[src/rtl/tia_playfield_scanner.sv]
// Playfield scanner: owns the horizontal colour-clock counter and serialises the
// 20-bit playfield (PF0[7:4], PF1, PF2) across the 160 visible pixels.
module tia_playfield_scanner #(
    parameter int HBLANK_CLOCKS  = 68,
    parameter int LINE_CLOCKS    = 228,
    parameter int CLOCKS_PER_BIT = 4
) (
    input  logic       clk,
    input  logic       rst_n,
    input  logic       resync,
    input  logic [3:0] pf0,
    input  logic [7:0] pf1,
    input  logic [7:0] pf2,
    input  logic       reflect,
    input  logic       score,
    output logic [7:0] hpos,
    output logic       pf_visible,
    output logic       pf_out,
    output logic       pf_half,
    output logic [4:0] bit_index,
    output logic       score_sel
);

    localparam logic [7:0] HALF_PIXELS = 8'd80;
    localparam logic [7:0] NUM_BITS    = 8'd20;

    logic [7:0]  hpos_q, hpos_d;
    logic        visible_q, pf_out_q, half_q, score_sel_q, refl_q;
    logic [4:0]  bit_index_q;

    logic [7:0]  v, bit_pos;
    logic        visible, half, boundary, refl_eff, pf_bit;
    logic [4:0]  k, idx;
    logic [19:0] logical;

    always_comb begin
        if (resync || (hpos_q == 8'(LINE_CLOCKS - 1))) begin
            hpos_d = 8'd0;
        end else begin
            hpos_d = hpos_q + 8'd1;
        end
    end

    // logical[k] is the playfield bit shown at left-half bit position k
    always_comb begin
        logical        = '0;
        logical[3:0]   = pf0;
        logical[19:12] = pf2;
        for (int i = 0; i < 8; i++) begin
            logical[4 + i] = pf1[7 - i];
        end
    end

    always_comb begin
        visible  = (hpos_q >= 8'(HBLANK_CLOCKS));
        v        = hpos_q - 8'(HBLANK_CLOCKS);
        half     = (v >= HALF_PIXELS);
        bit_pos  = v / 8'(CLOCKS_PER_BIT);
        k        = (bit_pos >= NUM_BITS) ? 5'(bit_pos - NUM_BITS) : 5'(bit_pos);
        boundary = ((v % 8'(CLOCKS_PER_BIT)) == 8'd0);
        // The first right-half pixel uses the reflect value being captured now
        refl_eff = (v == HALF_PIXELS) ? reflect : refl_q;
        idx      = (half && refl_eff) ? (5'd19 - k) : k;
        pf_bit   = logical[idx];
    end

    always_ff @(posedge clk or negedge rst_n) begin
        if (!rst_n) begin
            hpos_q      <= 8'd0;
            visible_q   <= 1'b0;
            pf_out_q    <= 1'b0;
            half_q      <= 1'b0;
            bit_index_q <= 5'd0;
            score_sel_q <= 1'b0;
            refl_q      <= 1'b0;
        end else begin
            hpos_q <= hpos_d;
            if (visible) begin
                if (v == HALF_PIXELS) begin
                    refl_q <= reflect;
                end
                if (boundary) begin
                    pf_out_q    <= pf_bit;
                    bit_index_q <= idx;
                end
                visible_q   <= 1'b1;
                half_q      <= half;
                score_sel_q <= score & half;
            end else begin
                visible_q   <= 1'b0;
                pf_out_q    <= 1'b0;
                half_q      <= 1'b0;
                bit_index_q <= 5'd0;
                score_sel_q <= 1'b0;
            end
        end
    end

    assign hpos       = hpos_q;
    assign pf_visible = visible_q;
    assign pf_out     = pf_out_q;
    assign pf_half    = half_q;
    assign bit_index  = bit_index_q;
    assign score_sel  = score_sel_q;

endmodule
[config.mk]
export PLATFORM = asap7
export DESIGN_NAME = tia_playfield_scanner
export DESIGN_NICKNAME = d
export VERILOG_FILES = /design/src/rtl/tia_playfield_scanner.sv
export SDC_FILE = /design/constraint.sdc
export NUM_CORES = 1
export LEC_CHECK = 0
export BUFFER_PORTS_ARGS = -buffer_cell BUFx2_ASAP7_75t_R
export CAP_MARGIN = 25
export CORE_MARGIN = 1.2
export CORE_UTILIZATION = 35
export CORNER = BC
export DETAILED_ROUTE_END_ITERATION = 10
export PLACE_DENSITY_LB_ADDON = 0.1
export SLEW_MARGIN = 30
export SYNTH_ARGS = -nofsm -noshare
export SYNTH_HDL_FRONTEND = slang
export SYNTH_SLANG_ARGS = --single-unit
[constraint.sdc]
# times in ps, capacitances in fF
create_clock -name clk -period 1020 [get_ports clk]
set_input_delay 204 -clock clk [delete_from_list [all_inputs] [get_ports clk]]
set_output_delay 204 -clock clk [all_outputs]
set_load 0.5 [all_outputs]
==> run summary, run 1 <==
Largest fanout on the critical path = 17
CP Capture Type = flop
Clock tree from TritonCTS = built
Hold WC Path Type = reg -> reg
Lkg Pwr = 13.1 nW
Clk Latency, worst-skew pair = 34 ps
Max IR drop VDD = 611 uV
Top Family by Delay on Critical Path = simple AND/OR/NAND/NOR gates
Worst Setup Slack, final = 567 ps
Die area = 96.7 um2
Placed Area = 23.7 um2
Hold_buf cts = 0
Sequential area share after synthesis = 0.353
Via count = 1506
Syn_area_per_cell = 0.133 um2
Drt pass-1 iters = 3
Largest net degree at the start of global routing = 19
Cell Rows = 26
FF+latch area = 6.82 um2
Pwr Total = 0.0457 mW
Hpwl dp = 325 um
Crit Path Category = reg -> reg
CTS Buf Count = 3
Via/cell ratio = 6.00
I/O Buffers = 41
# fillers = 296
Clock power share = 0.381
Startpoint Class = flop
CTS Sinks = 18
Post-CTS sizing = 0
Hold Vio Cnt, Final = 0
Critical-path top delay cell = FAx1
# nets final = 227
Number of global-route vias before repair = 1445
Core area = 51.6 um2
Synth area leaders = DFFASRHQNx1, AND2x2, AND3x1
Initial drt markers = 21
CP bufs+invs = 0
GRT overflow = 0
Sequential share of power = 0.363
Area delta synth->final = 24.6%
First-pass GRT wire length = 651 um
Share of layout cells above drive strength 1 = 0.432
Initial Util = 0.375
Slew headroom = 0.670
Die Wd = 9.83 um
Root Buffer = BUFx2
Status = finished clean
Reg clk slew, reported paths = 25 ps
Switching Share = 0.329
Post-route cell area = 24.1 um2
Clock Skews = 2.47 ps
Int Pwr = 0.0306 mW
ANT nets after route = 0
Final Critical Period = 453 ps
DP Cell Count = 247
Die Height = 9.83 um
Post-synth top area share = 0.353
Fmax achieved = 2210 MHz
Combinational power share = 0.257
Area of the multi-input gates = 10.6 um2
Post-synth top flop = DFFASRHQNx1
Fin. max-slew vios = 0
Gr usage total = 0.0507
Final setup violation count = 0
Post-synth top area cell = DFFASRHQNx1
Worst path cell trace = AND2x2 -> XNOR2x2 -> NAND2x1 -> FAx1 -> OR2x2 -> NAND2x1 -> FAx1 -> OR2x2 -> AOI211x1 -> XOR2x2 -> AO21x1 -> AO31x2 -> AND5x1 -> AO221x2
Htree depth = 1
Unique masters post-synth = 30
CP Data Required Time = 1044 ps
Ant. Diodes = 0
# Max-Cap Violations = 0
Leading cell type by number of instances after synthesis = INVx1
Worst Path Arrival = 477 ps
Commonest cells in the netlist = INVx1, DFFASRHQNx1, AND2x2, AND3x1, OR2x2
Final WL = 397 um
Clk buf depth = 2
Sw Pwr = 0.0150 mW
Setup bufs post-CTS = 0
Final Instance Count excl. Fillers = 251
Actual slew at the worst max-slew pin = 106 ps
Async SR Flop Fraction = 1.00
# IOs = 42
Worst path max stage delay = 84 ps
WL per Instance = 1.58 um
DRC = 0
Routability cong. = 0.504
Mapped Cells = 145
Post-route setup TNS = 0 ps
Yosys Warn Count = 1
Final period utilization = 0.444
Syn Std Cell Area = 19.3 um2
Synth Register Bits = 18
Worst slack, placed = 567 ps
Power density cells = 1900 nW/um2
RSZ-0062 raised after global routing = no
## cell type report
class / count / share of cell area
Multi-Input combinational cell: 95 / 0.439
Sequential cell: 18 / 0.283
Timing Repair Buffer: 41 / 0.124
Tap cell: 52 / 0.0629
Inverter: 23 / 0.0423
Tie cell: 18 / 0.0327
Clock buffer: 4 / 0.0163
## kinds of logic after synthesis
logic type / after synthesis / synth area share
fa+ha+maj: 2 / 0.0211
other cells: 1 / 0.00226
compound gates: 22 / 0.146
xor+xnor: 12 / 0.101
buf+inv: 31 / 0.0987
simple gates: 59 / 0.278
flops: 18 / 0.353
## power by group through the flow
stage / Combinational, mW / Clock (mW) / Sequential (mW)
3_5_place_dp: 0.0118 / 0 / 0.0171
2_1_floorplan: 0.00893 / 0 / 0.0166
4_1_cts: 0.0118 / 0.0176 / 0.0166
5_1_grt: 0.0124 / 0.0183 / 0.0167
3_3_place_gp: 0.0116 / 0 / 0.0171
6_report: 0.0117 / 0.0174 / 0.0166
## state kept, by name, indices dropped and copies added (netlist names)
register	cells
hpos	8
pf_visible	1
score_sel	1
refl_q	1
bit_index	5
pf_out	1
pf_half	1
## worst reg2reg max path, stage delays in order, from the launching register on
cell and delay [ps]:
DFFASRHQNx1 82, AND2x2 34, XNOR2x2 27, NAND2x1 11
FAx1 17, OR2x2 23, NAND2x1 14, FAx1 85
OR2x2 30, AOI211x1 12, XOR2x2 27, AO21x1 16
AO31x2 20, AND5x1 29, AO221x2 17
## worst paths after layout
| check | start | endpoint | slack, ps | cells after the start |
|---|---|---|---|---|
| max in group asynchronous | rst_n | hpos[4] | 834 | 1 |
| min in group asynchronous | rst_n | score_sel | 174 | 1 |
| worst min register to register | refl_q | refl_q | 46 | 1 |
| worst min-delay path | refl_q | refl_q | 46 | 1 |
| worst max register to register | hpos[3] | pf_out | 567 | 14 |
| worst max-delay path | hpos[3] | pf_out | 567 | 14 |
## stage by stage
step | utilization | hold slack (ps)
floorplan | - | 41.9
global placement | 0.460 | 44.9
detailed placement | 0.460 | 46.4
CTS | 0.467 | 46.5
global route | 0.467 | 47.5
finish | 0.467 | 46.2
## layer usage
layer  up-vias  wire (um)  track usage
M1         563          -            -
M2         836        149        0.104
M3          79        190        0.102
M4          28         28       0.0199
M5           0         27       0.0210
M6           0          0            0
M7           -          0            0
## cells in the final DEF, fill, tap and decap left out
cell         Yosys  layout
FAx1             2       2
AO31x2           2       2
AND4x1           1       1
AO221x2          2       2
BUFx2            3      44
INVx2            1       1
XNOR2x2          6       6
OR5x1            4       4
OR3x1            5       5
AND2x2          14      14
DFFASRHQNx1     18      18
AND5x1           2       2
OR2x2            8       8
OA21x2           1       1
XNOR2x1          2       2
INVx1           22      22
AND3x1          14      14
AO22x1           5       5
XOR2x2           4       4
NAND2x1          7       7
OA211x2          2       2
AOI211x1         1       1
OAI21x1          2       2
BUFx8            0       1
NOR2x1           3       3
TIEHIx1          1      18
AOI21x1          1       1
AND4x2           1       1
AO21x1           6       6
Note: power is estimated with default switching activity, not from simulation.
==> inputs of run 2 (changes only) <==
ABC_AREA = 1   (was default)
clock period = 393 ps   (was 1020 ps; I/O delays follow)
==> run 2 against run 1 <==
Flip-flop and latch count unchanged. Maximum frequency up 30%. Cell count up 16%. Utilization down 0.54 points. Sequential share of layout area down 3.2 points. Critical path type unchanged. Largest power group unchanged.
==> run summary, run 2 <==
Status = finished clean
End of the worst hold path = bit_index[0]
Number of global-route vias before repair = 1599
CTS Sinks = 18
Largest net degree at the start of global routing = 19
CP Depth = 16
GRT overflow = 0
Largest fanout on the critical path = 4
Most used cell, CP = NOR2x1
Ant. Diodes = 0
Initial drt markers = 8
Mapped Cells = 171
Final WL = 408 um
Actual slew at the worst max-slew pin = 59.3 ps
Gr usage total = 0.0528
Core area = 58.8 um2
Most common cell after layout, fill and taps aside = BUFx2
Crit Path Category = reg -> reg
Slew headroom = 0.815
Critical-path top delay cell = DFFASRHQNx1
Reg2reg setup slack = 43 ps
Worst r2r path cells = 16
Max IR drop VDD = 1030 uV
# Max-Cap Violations = 0
Commonest cells in the netlist = INVx1, NAND2x1, DFFASRHQNx1
Fin. max-slew vios = 0
Syn_area_per_cell = 0.125 um2
Via/cell ratio = 5.22
Cell Rows = 28
Final Critical Period = 350 ps
Initial Util = 0.365
Worst R2R Start = hpos[4]
Root Buffer = BUFx2
Top Family by Delay on Critical Path = simple AND/OR/NAND/NOR gates
Post-route cell area = 27.2 um2
Post-CTS sizing = 0
Routability cong. = 0.529
Hold WC Path Type = reg -> reg
Final setup violation count = 0
# nets final = 262
Area delta synth->final = 26.7%
Synth area leaders = DFFASRHQNx1, NAND2x1, AOI21x1
Clk Latency, worst-skew pair = 33 ps
Via count = 1514
Reg clk slew, reported paths = 22 ps
Hpwl dp = 363 um
Worst r2r dst = pf_out
Clock Skews = 2.47 ps
Worst path max stage delay = 65 ps
Hold_buf cts = 0
CTS Buf Count = 3
Post-synth top flop = DFFASRHQNx1
Post-synth top area cell = DFFASRHQNx1
Clk buf depth = 2
Final period utilization = 0.889
Yosys Warn Count = 1
Hold Path Origin = bit_index[0]
Die Wd = 10.2 um
RSZ-0062 raised after global routing = no
Hold Vio Cnt, Final = 0
Clock tree from TritonCTS = built
I/O Buffers = 41
# IOs = 42
Sequential area share after synthesis = 0.318
Finished Core Util = 0.462
Placed Area = 26.8 um2
CP Capture Type = flop
Die Height = 10.2 um
Largest register FFs = 8
Lkg Pwr = 15.2 nW
CP bufs+invs = 1
Worst slack, placed = 45.5 ps
First-pass GRT wire length = 694 um
Most frequent cells in the layout = BUFx2, INVx1, NAND2x1, DFFASRHQNx1, TIEHIx1
Worst path cell trace = NAND2x2 -> NOR2x1 -> NOR2x1 -> OAI21x1 -> FAx1 -> NOR2x1 -> NOR2x2 -> INVx6 -> FAx1 -> XOR2x2 -> OR2x4 -> NOR2x1 -> XOR2x2 -> OA21x2 -> OAI21x1 -> NAND2x2
Post-route setup TNS = 0 ps
Unique masters post-synth = 27
Die area = 105 um2
ANT nets after route = 0
Htree depth = 1
Worst Path Arrival = 370 ps
Hold depth = 2
Async SR Flop Fraction = 1.00
Synth Register Bits = 18
Fmax achieved = 2860 MHz
Setup bufs post-CTS = 0
DRC = 0
Syn Std Cell Area = 21.4 um2
CP Data Required Time = 414 ps
Worst Setup Slack, final = 43.5 ps
Drt pass-1 iters = 3
Startpoint Class = flop
Launch point of the worst path = hpos[4]
Leading cell type by number of instances after synthesis = INVx1
Post-synth top area share = 0.318
WL per Instance = 1.41 um
Power density cells = 4380 nW/um2
Share of layout cells above drive strength 1 = 0.346
run 2: changes by cell type in the layout (fill, tap and decap cells not counted), moves of 6 or more:
cell / previous run / this run
AND2x2: 14 / 7
AND3x1: 14 / 7
AOI21x1: 1 / 13
INVx1: 22 / 28
NAND2x1: 7 / 24
NAND2x2: 0 / 7
NOR2x1: 3 / 17
OAI21x1: 2 / 8
OR2x2: 8 / 0
run 2: how the worst max path moves through the flow:
stage / to / slack, ps
after floorplan: pf_out / 45
after global placement: pf_out / 49
after detailed placement: pf_out / 46
after CTS: pf_out / 42
after global routing: pf_out / 26
final: pf_out / 43
run 2: area by class of cell:
cell class / count / area, um2
tap: 56 / 1.63
inverter: 32 / 1.53
sequential: 18 / 6.82
fill: 339 / 31.6
multi-input combinational: 117 / 12.7
tie: 18 / 0.787
clock buffer: 4 / 0.394
timing repair buffer: 45 / 3.34
run 2: worst register-to-register path, stage by stage (launching register included):
cell and delay (ps):
DFFASRHQNx1 65, NAND2x2 23, NOR2x1 17, NOR2x1 12
OAI21x1 12, FAx1 19, NOR2x1 22, NOR2x2 17
INVx6 8, FAx1 17, XOR2x2 28, OR2x4 23
NOR2x1 9, XOR2x2 30, OA21x2 18, OAI21x1 11
NAND2x2 8
run 2: per-stage QoR:
stage | total power, mW | hold WS (ps) | instances
5_1_grt | 0.124 | 47.9 | 290
3_5_place_dp | 0.0779 | 47.2 | 286
3_3_place_gp | 0.0779 | 46.7 | 286
4_1_cts | 0.121 | 47.6 | 290
2_1_floorplan | 0.0673 | 44.9 | 188
6_report | 0.119 | 47.2 | 290
run 2: cells by family (layout without fill, tap and decap cells):
group | count (synthesis) | in the layout | share of synthesized area
AOI/OAI and AO/OA | 39 | 39 | 0.201
xor gates and xnor gates | 6 | 6 | 0.0449
adders and majority gates | 2 | 2 | 0.0190
buffers and inverters | 35 | 81 | 0.0891
DFF | 18 | 18 | 0.318
other | 1 | 18 | 0.00204
and+or+nand+nor | 70 | 70 | 0.326
run 2: power breakdown:
| group | switching (mW) | leakage, nW | total [mW] | internal, mW |
|---|---|---|---|---|
| sequential | 0.000837 | 1.84 | 0.0415 | 0.0406 |
| clock | 0.0210 | 0.283 | 0.0428 | 0.0218 |
| combinational | 0.0205 | 13.1 | 0.0347 | 0.0142 |
| total | 0.0423 | 15.2 | 0.119 | 0.0766 |
run 2: routing by layer:
| metal | GRT usage | share of wire | wire length (um) | up-vias |
|---|---|---|---|---|
| M7 | 0 | 0 | 0 | - |
| M6 | 0 | 0 | 0 | 0 |
| M5 | 0.0190 | 0.056 | 23 | 0 |
| M4 | 0.0247 | 0.076 | 31 | 25 |
| M3 | 0.108 | 0.48 | 196 | 52 |
| M2 | 0.105 | 0.38 | 156 | 799 |
| M1 | - | - | - | 638 |
==> inputs of run 3 (changes only) <==
PLACE_DENSITY = 0.64   (was default)
PLACE_DENSITY_LB_ADDON = default   (was 0.1)
==> run 3 against run 2 <==
Count of clock-buffer cells in the layout did not move. Power barely moved. Clock power barely moved. Routed wire length fell by 5.4%. Combinational power barely moved. Maximum frequency fell by 3.0%. Non-clock buffer count fell by 1. Critical path depth did not move. Cell count fell by 0.34%. Global-route usage fell by 0.38 points. Sequential share of layout area rose by 0.081 points. Die area did not move. Largest cell class unchanged. Largest power group unchanged. Highest routed layer unchanged.
==> run summary, run 3 (synthesis gave the netlist of run 2 again) <==
Status = finished clean
Worst Path Arrival = 381 ps
Die Wd = 10.2 um
Htree depth = 1
WHS = 46.4 ps
Max IR drop VDD = 2070 uV
Hpwl dp = 342 um
Power density cells = 4400 nW/um2
WL per Instance = 1.34 um
# IOs = 42
CTS Buf Count = 3
Largest register FFs = 8
DRC = 0
GRT overflow = 0
Die area = 105 um2
CTS Sinks = 18
Actual slew at the worst max-slew pin = 58.0 ps
Crit Path Category = reg -> reg
Drt pass-1 iters = 2
WL M3 = 170 um
I/O Buffers = 41
Routability cong. = 0.529
Startpoint Class = flop
Gr usage total = 0.0490
Hold WC Path Type = reg -> reg
Ant. Diodes = 0
Final WL = 386 um
Fmax achieved = 2770 MHz
Initial Util = 0.365
Clock Skews = 2.61 ps
Final setup violation count = 0
Post-route setup TNS = 0 ps
Clk buf depth = 2
Most common cell after layout, fill and taps aside = BUFx2
Reg clk slew, reported paths = 23 ps
Setup bufs post-CTS = 0
End of the worst hold path = bit_index[0]
# nets final = 261
Via count = 1531
Switching Share = 0.357
Core area = 58.8 um2
Fin. max-slew vios = 0
Largest fanout on the critical path = 6
Reg2reg setup slack = 33 ps
Most frequent cells in the layout = BUFx2, INVx1, NAND2x1, DFFASRHQNx1, TIEHIx1
Slew headroom = 0.819
Worst R2R Start = hpos[4]
WL M2 = 149 um
Share of layout cells above drive strength 1 = 0.343
ANT nets after route = 0
Lkg Pwr = 15.1 nW
Sw Pwr = 0.0425 mW
Post-CTS sizing = 0
# fillers = 352
Die Height = 10.2 um
Final Critical Period = 360 ps
RSZ-0062 raised after global routing = no
Worst r2r path cells = 16
Combinational power share = 0.290
Int Pwr = 0.0766 mW
Clk Latency, worst-skew pair = 33 ps
Root Buffer = BUFx2
Hold Path Origin = bit_index[0]
Worst r2r dst = pf_out
Initial drt markers = 23
First-pass GRT wire length = 659 um
Cell Rows = 28
# Max-Cap Violations = 0
Number of global-route vias before repair = 1610
Largest net degree at the start of global routing = 19
CP Capture Type = flop
CP Data Required Time = 414 ps
Via/cell ratio = 5.30
Hold Vio Cnt, Final = 0
Sequential share of power = 0.348
Launch point of the worst path = hpos[4]
Clock power share = 0.362
Clock tree from TritonCTS = built
Final period utilization = 0.917
M4 routed WL = 37 um
Hold_buf cts = 0
Area delta synth->final = 26.3%
Hold depth = 2
==> run 3: routing by layer <==
metal / track usage / vias up / share of wire
M6: 0 / 0 / 0
M5: 0.0236 / 0 / 0.075
M1: - / 636 / -
M3: 0.0915 / 67 / 0.44
M2: 0.101 / 804 / 0.39
M4: 0.0247 / 24 / 0.096
M7: 0 / - / 0
==> run 3: worst max-delay path by stage <==
stage / slack, ps / endpoint / cells past startpoint
floorplan: 45 / pf_out / 17
global placement: 40 / pf_out / 16
detailed placement: 35 / pf_out / 16
CTS: 32 / pf_out / 16
global route: 19 / pf_out / 16
finish: 33 / pf_out / 16
==> run 3: through the flow <==
step / instances / power [mW] / setup WS, ps / area, um2 / utilization
floorplan: 188 / 0.0673 / 45.2 / 22.2 / -
detailed placement: 285 / 0.0776 / 35.3 / 26.7 / 0.454
finish: 289 / 0.119 / 32.6 / 27.1 / 0.461
global route: 289 / 0.124 / 18.7 / 27.1 / 0.461
global placement: 285 / 0.0776 / 39.8 / 26.7 / 0.454
CTS: 289 / 0.120 / 31.7 / 27.1 / 0.461
==> run 3: area by class of cell <==
cell class | instances | area, um2 | area share
sequential | 18 | 6.82 | 0.252
timing repair buffer | 44 | 3.25 | 0.120
tie | 18 | 0.787 | 0.0291
inverter | 32 | 1.53 | 0.0565
clock buffer | 4 | 0.394 | 0.0145
multi-input combinational | 117 | 12.7 | 0.467
tap | 56 | 1.63 | 0.0603
==> run 3: worst max-delay path: stages, from the launching register on <==
cell and delay, ps:
DFFASRHQNx1 65, NAND2x2 23, NOR2x1 17, NOR2x1 13, OAI21x1 12, FAx1 19
NOR2x1 22, NOR2x2 17, INVx6 8, FAx1 29, BUFx3 23, OR2x4 24
NOR2x1 9, XOR2x2 30, OA21x2 18, OAI21x1 11, NAND2x2 8
==> run 3: power groups by stage <==
stage	sequential (mW)	clock, mW	combinational, mW
floorplan	0.0426	0	0.0247
global placement	0.0428	0	0.0348
detailed placement	0.0428	0	0.0348
CTS	0.0415	0.0439	0.0349
global route	0.0415	0.0457	0.0365
finish	0.0415	0.0430	0.0345
